$ cat config.mk
export PLATFORM = asap7
export DESIGN_NAME = cacheline_adaptor
export DESIGN_NICKNAME = d
export VERILOG_FILES = /design/src/rtl/cacheline_adaptor_pkg.sv /design/src/rtl/cacheline_adaptor.sv
export SDC_FILE = /design/constraint.sdc
export NUM_CORES = 1
export LEC_CHECK = 0
export ABC_AREA = 1
export BUFFER_PORTS_ARGS = -buffer_cell BUFx3_ASAP7_75t_R
export CAP_MARGIN = 20
export CELL_PAD_IN_SITES_DETAIL_PLACEMENT = 2
export CELL_PAD_IN_SITES_GLOBAL_PLACEMENT = 2
export CORE_MARGIN = 1
export CORE_UTILIZATION = 39
export CORNER = BC
export DETAILED_ROUTE_END_ITERATION = 7
export GPL_ROUTABILITY_DRIVEN = 0
export HOLD_SLACK_MARGIN = 12.0
export PLACE_DENSITY_LB_ADDON = 0.1
export SLEW_MARGIN = 20
export SYNTH_ARGS = -nofsm -noshare
export SYNTH_HDL_FRONTEND = slang
export SYNTH_SLANG_ARGS = --single-unit
export TNS_END_PERCENT = 30
$ cat constraint.sdc
# times in ps, capacitances in fF
create_clock -name clk -period 370 [get_ports clk]
set_input_delay 55.5 -clock clk [delete_from_list [all_inputs] [get_ports clk]]
set_output_delay 55.5 -clock clk [all_outputs]
set_load 2 [all_outputs]
$ cat src/rtl/cacheline_adaptor_pkg.sv
// Shared definitions for the cache line <-> memory burst adaptor:
// geometry constants, the FSM state encoding and the address aligner.
package cacheline_adaptor_pkg;

  localparam int S_OFFSET  = 5;                    // log2 bytes per line
  localparam int S_LINE    = 8 * (2 ** S_OFFSET);  // line width in bits
  localparam int S_BURST   = 64;                   // beat width in bits
  localparam int NUM_BEATS = S_LINE / S_BURST;     // beats per line
  localparam int BEAT_W    = $clog2(NUM_BEATS);    // beat counter width

  typedef enum logic [2:0] {
    IDLE     = 3'd0,
    RD_BURST = 3'd1,
    RD_DONE  = 3'd2,
    WR_BURST = 3'd3,
    WR_DONE  = 3'd4
  } cla_state_t;

  // Line-aligned base address: memory walks the beats internally, so the
  // adaptor only ever presents the first byte of the line.
  function automatic logic [31:0] align_addr(input logic [31:0] addr);
    return {addr[31:S_OFFSET], {S_OFFSET{1'b0}}};
  endfunction

endpackage

$ cat src/rtl/cacheline_adaptor.sv
// Converts one line-wide read/write request from the cache into a fixed
// sequence of NUM_BEATS memory beats, and back.
//
// Handshake: the cache holds read_i/write_i until resp_o, a one-cycle
// completion pulse. Towards memory, read_o/write_o stay high for the whole
// burst and every cycle with resp_i=1 transfers exactly one beat; cycles
// with resp_i=0 are wait states in which nothing advances. resp_i outside
// a burst is ignored.
module cacheline_adaptor
  import cacheline_adaptor_pkg::*;
(
  input  logic                clk,
  input  logic                rst,

  // cache side
  input  logic [31:0]         address_i,
  input  logic                read_i,
  input  logic                write_i,
  input  logic [S_LINE-1:0]   line_i,
  output logic [S_LINE-1:0]   line_o,
  output logic                resp_o,

  // memory side
  output logic [31:0]         address_o,
  output logic                read_o,
  output logic                write_o,
  output logic [S_BURST-1:0]  burst_o,
  input  logic [S_BURST-1:0]  burst_i,
  input  logic                resp_i,

  // debug visibility of the FSM
  output cla_state_t          dbg_state
);

  cla_state_t                state, state_next;
  logic [BEAT_W-1:0]         beat_cnt;
  logic [S_LINE-1:0]         rd_line;   // read assembly buffer, also line_o
  logic [S_LINE-1:0]         wr_line;   // line latched at write accept
  logic [31:0]               addr_q;
  logic                      last_beat;

  assign last_beat = (beat_cnt == BEAT_W'(NUM_BEATS - 1));

  // State register.
  always_ff @(posedge clk) begin
    if (rst) begin
      state <= IDLE;
    end else begin
      state <= state_next;
    end
  end

  // Datapath: request latching, beat counter and read line assembly.
  always_ff @(posedge clk) begin
    if (rst) begin
      beat_cnt <= '0;
      rd_line  <= '0;
      wr_line  <= '0;
      addr_q   <= '0;
    end else begin
      case (state)
        IDLE: begin
          // Write wins over read when both are requested.
          if (write_i) begin
            wr_line <= line_i;
            addr_q  <= align_addr(address_i);
          end else if (read_i) begin
            addr_q  <= align_addr(address_i);
          end
        end
        RD_BURST: begin
          if (resp_i) begin
            rd_line[int'(beat_cnt)*S_BURST +: S_BURST] <= burst_i;
            beat_cnt <= last_beat ? '0 : beat_cnt + BEAT_W'(1);
          end
        end
        WR_BURST: begin
          if (resp_i) begin
            beat_cnt <= last_beat ? '0 : beat_cnt + BEAT_W'(1);
          end
        end
        default: ;
      endcase
    end
  end

  // Next-state and state-decoded strobes.
  always_comb begin
    state_next = state;
    read_o     = 1'b0;
    write_o    = 1'b0;
    resp_o     = 1'b0;
    burst_o    = '0;
    case (state)
      IDLE: begin
        if (write_i)     state_next = WR_BURST;
        else if (read_i) state_next = RD_BURST;
      end
      RD_BURST: begin
        read_o = 1'b1;
        if (resp_i && last_beat) state_next = RD_DONE;
      end
      RD_DONE: begin
        resp_o     = 1'b1;
        state_next = IDLE;
      end
      WR_BURST: begin
        write_o = 1'b1;
        burst_o = wr_line[int'(beat_cnt)*S_BURST +: S_BURST];
        if (resp_i && last_beat) state_next = WR_DONE;
      end
      WR_DONE: begin
        resp_o     = 1'b1;
        state_next = IDLE;
      end
      default: state_next = IDLE;
    endcase
  end

  assign line_o    = rd_line;
  assign address_o = addr_q;
  assign dbg_state = state;

endmodule
==> out/qor.txt, run 1 <==
FF+latch count, synth: 544
worst reg2reg path startpoint: dbg_state[2]$_SDFFE_PP0P_
Die H: 34.0 um
Hold Startpoint: line_i[161]
Core Footprint: 1020 um^2
critical path peak fanout: 19
Seq/Total Area, Yosys: 39.7%
Starting Density: 39.2%
Initial DRT Pass Iterations: 6
Congestion Overflow GR: 0
final setup TNS: 0 ps
gr usage total: 13.9%
Cell Chain, Critical Path: INVx2 > NOR2x2 > INVx3 > BUFx4f > OAI22x1 > OA21x2 > BUFx3
Peak Freq: 2740 MHz
critical path's slowest cell: DFFHQNx1
htree depth: 1
port buffer count: 704
top area cells in the synthesized netlist: DFFHQNx1, AOI211x1, NAND3x1
cell chosen for the clock root: BUFx8
top cells by count, synth: DFFHQNx1, INVx1, AOI21x1
synth warn: 1
Reg clk slew, reported paths: 17 ps
Avg Inst Size Synth: 0.144 um^2
WL/cell: 3.36 um
layout cell share with drive strength beyond 1: 44.5%
relative slew slack: 7.68%
prevailing post-synth register cell: DFFHQNx1
Post-DP HPWL: 8300 um
CP Launch Type: flop
Req. time, crit path: 315 ps
Via density: 7.47
final worst path period share: 98.5%
Max Slew Vio Count: 0
P_leak: 0.321 uW
die area: 1160 um^2
Setup Skew: 6.90 ps
Worst Tran Pin Value: 295 ps
Post-synth ARST share: 0%
Hold WC Path Type: in2reg
Peak VDD IR: 5.55 mV
num ports: 715
# rows: 118
antenna diode instance count: 0
Setup CP Type: reg2out
top-count cell post-synth: DFFHQNx1
# clock sinks: 544
cell taking the most area after synthesis: DFFHQNx1
final wirelength: 15,200 um
Num CTS Buffers: 31
endpoint class of the critical path: output port
final net count: 4,571
endpoints failing setup: 0
area of the mapped netlist: 400 um^2
final hold vios: 0
max-cap violation count: 0
area fraction of the dominant cell type after synthesis: 39.7%
Antenna Violating Nets Remaining: 0
synth unique cells: 21
area growth from synthesis to layout: 35.2%
TritonCTS clock tree: done
Power per Cell Area: 11,500 nW/um^2
largest net degree at the start of global routing: 99
Die Width: 34.0 um
Worst EP arrival: 309 ps
Post-route DRC: 0
dpl cell area: 454 um^2
worst setup path startpoint: beat_cnt[1]$_SDFFE_PP0P_
Starting DRT DRC Count: 499
worst-skew pair later-pin latency: 79 ps
worst hold slack: 15.5 ps
Vias: 33,800
CP peak stage delay: 55 ps
first-pass GRT wire length: 20,000 um
status: finished clean
worst-case clock buffer depth: 3
Final Critical Period: 364 ps
vias in the first global route: 32,000
Post-Syn Instances: 2,769
final instance area: 541 um^2
[metal layers]
metal / GRT usage, % / wire length, um / up-vias / part of all wire (%)
M1: - / - / 12200 / -
M2: 28.6 / 5310 / 19100 / 35
M3: 29.9 / 7890 / 1990 / 52
M4: 4.91 / 1300 / 522 / 8.6
M5: 3.83 / 715 / 2 / 4.7
M6: 0 / 0 / 0 / 0
M7: 0 / 0 / - / 0
[power breakdown]
group | switching [uW] | leakage, uW | internal, uW
clock | 878 | 0.0149 | 1130
sequential | 166 | 0.0888 | 2500
combinational | 907 | 0.217 | 614
[through the flow]
| stage | std cells | utilization [%] | total power, uW | setup slack [ps] |
|---|---|---|---|---|
| floorplan | 2773 | - | 3620 | 136 |
| global placement | 3505 | 44.6 | 3880 | 87.9 |
| detailed placement | 3505 | 44.6 | 3900 | 82.9 |
| CTS | 4276 | 51.2 | 6030 | 0.433 |
| global route | 4532 | 53.1 | 6310 | -5.05 |
| finish | 4532 | 53.1 | 6200 | 5.55 |
[flip-flops by register name, summed over array words and instances, names as in the netlist]
| signal | count |
|---|---|
| wr_line | 256 |
| dbg_state | 3 |
| beat_cnt | 2 |
| line_o | 256 |
| address_o | 27 |
[logic make-up after synthesis]
group	after synthesis	synth area share [%]
and+or+nand+nor	537	16.5
AOI/OAI and AO/OA	1024	33.8
buffers and inverters	663	9.95
DFF	544	39.7
other	1	0.0109
[path summary, 6_finish.rpt]
kind              cells after the start  slack, ps                        end
setup reg to reg                      7         70   wr_line[91]$_SDFFE_PP0P_
setup / recovery                      7          6                burst_o[14]
hold / removal                        5         15  wr_line[161]$_SDFFE_PP0P_
hold reg to reg                       1         43   wr_line[94]$_SDFFE_PP0P_
[cell usage in the layout, fill, tap and decap left out, types with 3 or more instances in the layout]
master	synthesis	routed
BUFx6f	0	33
NOR2x2	1	6
BUFx3	59	742
TIELOx1	1	5
BUFx12	0	9
OAI21x1	222	222
OAI22x1	128	128
NAND2x2	2	3
NAND3x1	258	258
AOI21x1	288	288
AO21x1	65	65
BUFx8	0	3
BUFx24	0	7
BUFx16f	0	29
AOI211x1	256	256
BUFx2	280	970
INVx1	323	318
INVx3	1	8
NOR2x1	265	260
OA21x2	65	65
NAND2x1	7	6
DFFHQNx1	544	542
[final cells by class]
class | count | area (um^2)
Inverter | 324 | 14.3
Clock inverter | 6 | 1.02
Multi-Input combinational cell | 1561 | 202
Clock buffer | 49 | 14.3
Fill cell | 6721 | 478
Timing Repair Buffer | 1747 | 142
Sequential cell | 544 | 159
Tap cell | 296 | 8.63
Tie cell | 5 | 0.219
[critical path: cells and delay by family (launching register included)]
family                 cells  cell delay [ps]
AO/OA/AOI/OAI              2               43
buffers and inverters      4              101
flip-flops                 1               55
AND/OR/NAND/NOR            1               13
[timing repair]
| action | in CTS | in global routing |
|---|---|---|
| hold buffers | 714 | 253 |
| setup buffers | 2 | 2 |
| resized for setup | 2 | 7 |
| pin swaps | 1 | 0 |
| endpoints found under the setup margin | 53 | 60 |
| hold endpoints to repair | 544 | 306 |
No activity file was read; power rests on OpenSTA's default activity.
==> run 2: changes to the inputs <==
CORE_UTILIZATION = 36   (was 39)
clock period = 390 ps   (was 370 ps; I/O delays follow)
==> out/qor.txt, run 2 (synthesis gave the netlist of run 1 again) <==
status: finished, violations left
violated checks: max-slew violations
area growth from synthesis to layout: 34.4%
final setup TNS: 0 ps (unchanged)
Post-CTS Setup Repair Bufs: 0 (-2)
Final Critical Period: 373 ps
endpoint class of the critical path: output port
relative slew slack: -36.5% (-44 points)
die area: 1250 um^2 (+7.8%)
Die Width: 35.3 um (+3.8%)
Power per Cell Area: 10,600 nW/um^2 (-7.4%)
cell chosen for the clock root: BUFx8
Peak Freq: 2680 MHz
final wirelength: 14,300 um (-5.9%)
commonest non-fill, non-tap cell in the layout: BUFx2
TritonCTS clock tree: done
final worst path period share: 95.7%
gr usage total: 12.6% (-1.3 points)
P_leak: 0.316 uW (-1.3%)
WL/cell: 3.17 um (-5.7%)
antenna diode instance count: 0 (unchanged)
Initial DRT Pass Iterations: 4 (-2)
# clock sinks: 544 (unchanged)
# rows: 123 (+4.2%)
Starting Density: 36.2% (-3.1 points)
Num CTS Buffers: 31 (unchanged)
htree depth: 1 (unchanged)
worst hold slack: 15.1 ps (-0.391 ps)
Starting DRT DRC Count: 442 (-11%)
layout cell share with drive strength beyond 1: 44.1% (-0.38 points)
endpoints failing setup: 0 (unchanged)
Hold WC Path Type: in2reg
CP Launch Type: flop
vias in the first global route: 31,400 (-1.8%)
worst-case clock buffer depth: 3 (unchanged)
Max Slew Vio Count: 42 (+42)
Die H: 35.3 um (+3.8%)
Post-route DRC: 0 (unchanged)
Reg clk slew, reported paths: 15 ps (about the same)
Setup CP Type: reg2out
Core Footprint: 1100 um^2 (+8.5%)
critical path peak fanout: 22 (+3)
max-cap violation count: 0 (unchanged)
filler cell count: 7,030 (+4.6%)
port buffer count: 704 (unchanged)
Congestion Overflow GR: 0 (unchanged)
num ports: 715 (unchanged)
Req. time, crit path: 332 ps (+17 ps)
final net count: 4,548 (-0.50%)
Worst Tran Pin Value: 437 ps (+141 ps)
Setup Skew: 9.54 ps (+2.64 ps)
Via density: 7.23 (-3.2%)
Antenna Violating Nets Remaining: 0 (unchanged)
Worst EP arrival: 315 ps (+6 ps)
worst-skew pair later-pin latency: 80 ps (about the same)
final hold vios: 0 (unchanged)
largest net degree at the start of global routing: 74 (-25%)
Vias: 32,700 (-3.5%)
Peak VDD IR: 4.89 mV (-12%)
RSZ-0062 raised after global routing: no
first-pass GRT wire length: 19,400 um (-2.8%)
most frequent cells in the layout: BUFx2, BUFx3, DFFHQNx1
Post-DP HPWL: 8540 um (+2.8%)
[run 2: cell types whose count changed in the layout (fill, tap and decap cells not counted), sizes merged]
cell / previous run / this run
INV: 328 / 327
BUF: 1796 / 1774
CKINVDC: 2 / 0
[run 2: report_power, final]
group / switching, uW / internal [uW]
sequential: 148 / 2370
clock: 797 / 978
combinational: 835 / 571
[run 2: stage by stage]
| stage | cell area [um^2] | util (%) | cells | power (uW) | setup WS (ps) |
|---|---|---|---|---|---|
| 2_1_floorplan | 400 | - | 2773 | 3430 | 153 |
| 5_1_grt | 537 | 48.6 | 4519 | 5840 | 2.14 |
| 4_1_cts | 520 | 47.0 | 4286 | 5620 | 1.81 |
| 3_3_place_gp | 454 | 41.1 | 3516 | 3680 | 91.2 |
| 6_report | 537 | 48.6 | 4519 | 5700 | 16.8 |
| 3_5_place_dp | 454 | 41.1 | 3516 | 3700 | 88.2 |
[run 2: path summary, 6_finish.rpt]
check	start	end	slack, ps	cells past startpoint
max	beat_cnt[1]$_SDFFE_PP0P_	burst_o[26]	17	7
min	line_i[179]	wr_line[179]$_SDFFE_PP0P_	15	5
max reg2reg	beat_cnt[0]$_SDFFE_PP0P_	line_o[6]$_SDFFE_PP0P_	48	4
min reg2reg	wr_line[77]$_SDFFE_PP0P_	wr_line[77]$_SDFFE_PP0P_	42	1
[run 2: critical path, stage by stage (launching register included)]
cell and delay [ps]:
DFFHQNx1 53, INVx1 31, NOR2x2 16, INVx3 33
BUFx3 40, OAI22x1 16, OA21x2 21, BUFx3 15
[run 2: layout make-up]
cell class	count	area, um^2	share of cell area (%)
Clock buffer	50	13.4	2.50
Clock inverter	3	0.321	0.0597
Inverter	324	14.3	2.67
Multi-Input combinational cell	1561	202	37.6
Sequential cell	544	159	29.5
Tap cell	308	8.98	1.67
Tie cell	5	0.219	0.0407
Timing Repair Buffer	1724	140	26.0
[run 2: what timing repair did]
item / in CTS / in global routing
gates resized for setup: 1 / 2
hold endpoints to repair: 544 / 305
pin swaps: 0 / 0
setup endpoints to repair: 11 / 39
hold buffers: 717 / 231
[run 2: layer usage]
| layer | vias to the layer above | track usage [%] | routed length, um |
|---|---|---|---|
| M7 | - | 0 | 0 |
| M6 | 0 | 0 | 0 |
| M5 | 2 | 3.15 | 567 |
| M4 | 461 | 4.63 | 1230 |
| M3 | 1692 | 26.7 | 7290 |
| M2 | 18300 | 26.6 | 5210 |
| M1 | 12200 | - | - |
==> run 3: changes to the inputs <==
clock period = 383 ps   (was 390 ps; I/O delays follow)
==> out/qor.txt, run 3 (synthesis gave the netlist of run 1 again) <==
antenna diode instance count: 0 (unchanged)
# clock sinks: 544 (unchanged)
Die H: 35.3 um (unchanged)
Max Slew Vio Count: 0 (-100%)
Vias: 33,600 (+2.8%)
Via density: 7.33 (+1.4%)
hold-critical path depth: 4 (-1)
M3 WL post-DR: 7440 um (+2.1%)
Post-Place Worst Slack: 82.3 ps (-5.95 ps)
Post-DP HPWL: 8610 um (+0.84%)
Core Footprint: 1100 um^2 (unchanged)
P_leak: 0.320 uW (+1.0%)
worst-skew pair later-pin latency: 86 ps (+6 ps)
first-pass GRT wire length: 19,700 um (+1.4%)
final wirelength: 14,700 um (+2.7%)
endpoints failing setup: 4 (+4)
num ports: 715 (unchanged)
worst reg-to-reg path cell count: 5 (+1)
WL/cell: 3.21 um (+1.3%)
Starting Density: 36.2% (unchanged)
vias in the first global route: 31,500 (+0.32%)
Reg clk slew, reported paths: 16 ps (about the same)
endpoint class of the critical path: output port
most frequent cells in the layout: BUFx2, BUFx3, DFFHQNx1
worst-case clock buffer depth: 3 (unchanged)
commonest non-fill, non-tap cell in the layout: BUFx2
Congestion Overflow GR: 0 (unchanged)
dpl cell area: 455 um^2 (+0.30%)
worst hold slack: 16.3 ps (+1.24 ps)
Worst EP arrival: 328 ps (+13 ps)
footprint of the multi-input gates: 202 um^2 (unchanged)
Reg area: 159 um^2 (unchanged)
Num CTS Buffers: 31 (unchanged)
Worst Tran Pin Value: 304 ps (-133 ps)
# rows: 123 (unchanged)
relative slew slack: 5.13% (+42 points)
layout cell share with drive strength beyond 1: 45.0% (+0.82 points)
final net count: 4,612 (+1.4%)
Initial DRT Pass Iterations: 4 (unchanged)
largest net degree at the start of global routing: 71 (-4.1%)
gr usage total: 12.8% (+0.19 points)
cell chosen for the clock root: BUFx8
Power per Cell Area: 10,600 nW/um^2 (-0.26%)
violated checks: negative setup slack
area growth from synthesis to layout: 35.4%
htree depth: 1 (unchanged)
max-cap violation count: 0 (unchanged)
final setup TNS: -3.63 ps (-3.63 ps)
Final Critical Period: 385 ps
TritonCTS clock tree: done
Starting DRT DRC Count: 430 (-2.7%)
Req. time, crit path: 326 ps (-6 ps)
Setup CP Type: reg2out
WL M4: 1280 um (+3.8%)
CP Launch Type: flop
final hold vios: 0 (unchanged)
Post-route DRC: 0 (unchanged)
filler cell count: 7,084 (+0.77%)
status: finished, violations left
Hold WC Path Type: in2reg
port buffer count: 704 (unchanged)
die area: 1250 um^2 (unchanged)
Setup Skew: 13.8 ps (+4.26 ps)
final worst path period share: 101%
Antenna Violating Nets Remaining: 0 (unchanged)
Die Width: 35.3 um (unchanged)
critical path peak fanout: 22 (unchanged)
final instance area: 541 um^2 (+0.75%)
Peak Freq: 2600 MHz
wire length on M2: 5370 um (+3.1%)
Peak VDD IR: 4.66 mV (-4.6%)
worst setup margin: -2.30 ps (-19.1 ps)
[run 3: changes by cell type in the layout (fill, tap and decap cells not counted), sizes merged]
cell,delta
BUF,+57
CKINVDC,+1
INV,+5
[run 3: layout make-up]
cell class                      instances  area share, %
Clock buffer                           43           2.16
Clock inverter                          9          0.180
Inverter                              324           2.65
Multi-Input combinational cell       1561           37.3
Sequential cell                       544           29.3
Tap cell                              308           1.66
Tie cell                                5         0.0404
Timing Repair Buffer                 1788           26.7
[run 3: repair_timing]
action	CTS	global route
setup buffers	0	7
setup endpoints to repair	0	59
gates resized for setup	0	3
hold buffers	718	272
endpoints found under the hold margin	544	302
[run 3: layer usage]
layer | global-route usage (%) | up-vias | share of wire (%)
M7 | 0 | - | 0
M6 | 0 | 0 | 0
M5 | 3.49 | 4 | 4.0
M4 | 4.81 | 482 | 8.7
M3 | 26.8 | 1778 | 51
M2 | 27.0 | 19000 | 37
M1 | - | 12300 | -
[run 3: power by group]
group	switching, uW	internal, uW	leakage (uW)
Sequential	153	2420	0.0887
Clock	819	879	0.0121
Combinational	866	597	0.219
Total	1840	3890	0.320
[run 3: final timing paths]
| check | from | endpoint | slack [ps] |
|---|---|---|---|
| hold / removal | burst_i[29] | line_o[221]$_SDFFE_PP0P_ | 16 |
| setup reg to reg | beat_cnt[0]$_SDFFE_PP0P_ | line_o[149]$_SDFFE_PP0P_ | 79 |
| hold reg to reg | wr_line[180]$_SDFFE_PP0P_ | wr_line[180]$_SDFFE_PP0P_ | 42 |
| setup / recovery | beat_cnt[1]$_SDFFE_PP0P_ | burst_o[51] | -2 |
[run 3: critical path: stages (launching register included)]
cell and delay (ps):
DFFHQNx1 54, INVx1 31, NOR2x2 16, INVx3 25, BUFx6f 28, OAI22x1 20, OA21x2 20, BUFx3 15
[run 3: stage by stage]
stage | std cells | utilization [%] | total power (uW)
after floorplan | 2773 | - | 3490
after global placement | 3531 | 41.2 | 3760
after detailed placement | 3531 | 41.2 | 3770
after CTS | 4301 | 47.1 | 5620
after global routing | 4582 | 49.0 | 5870
final | 4582 | 49.0 | 5730
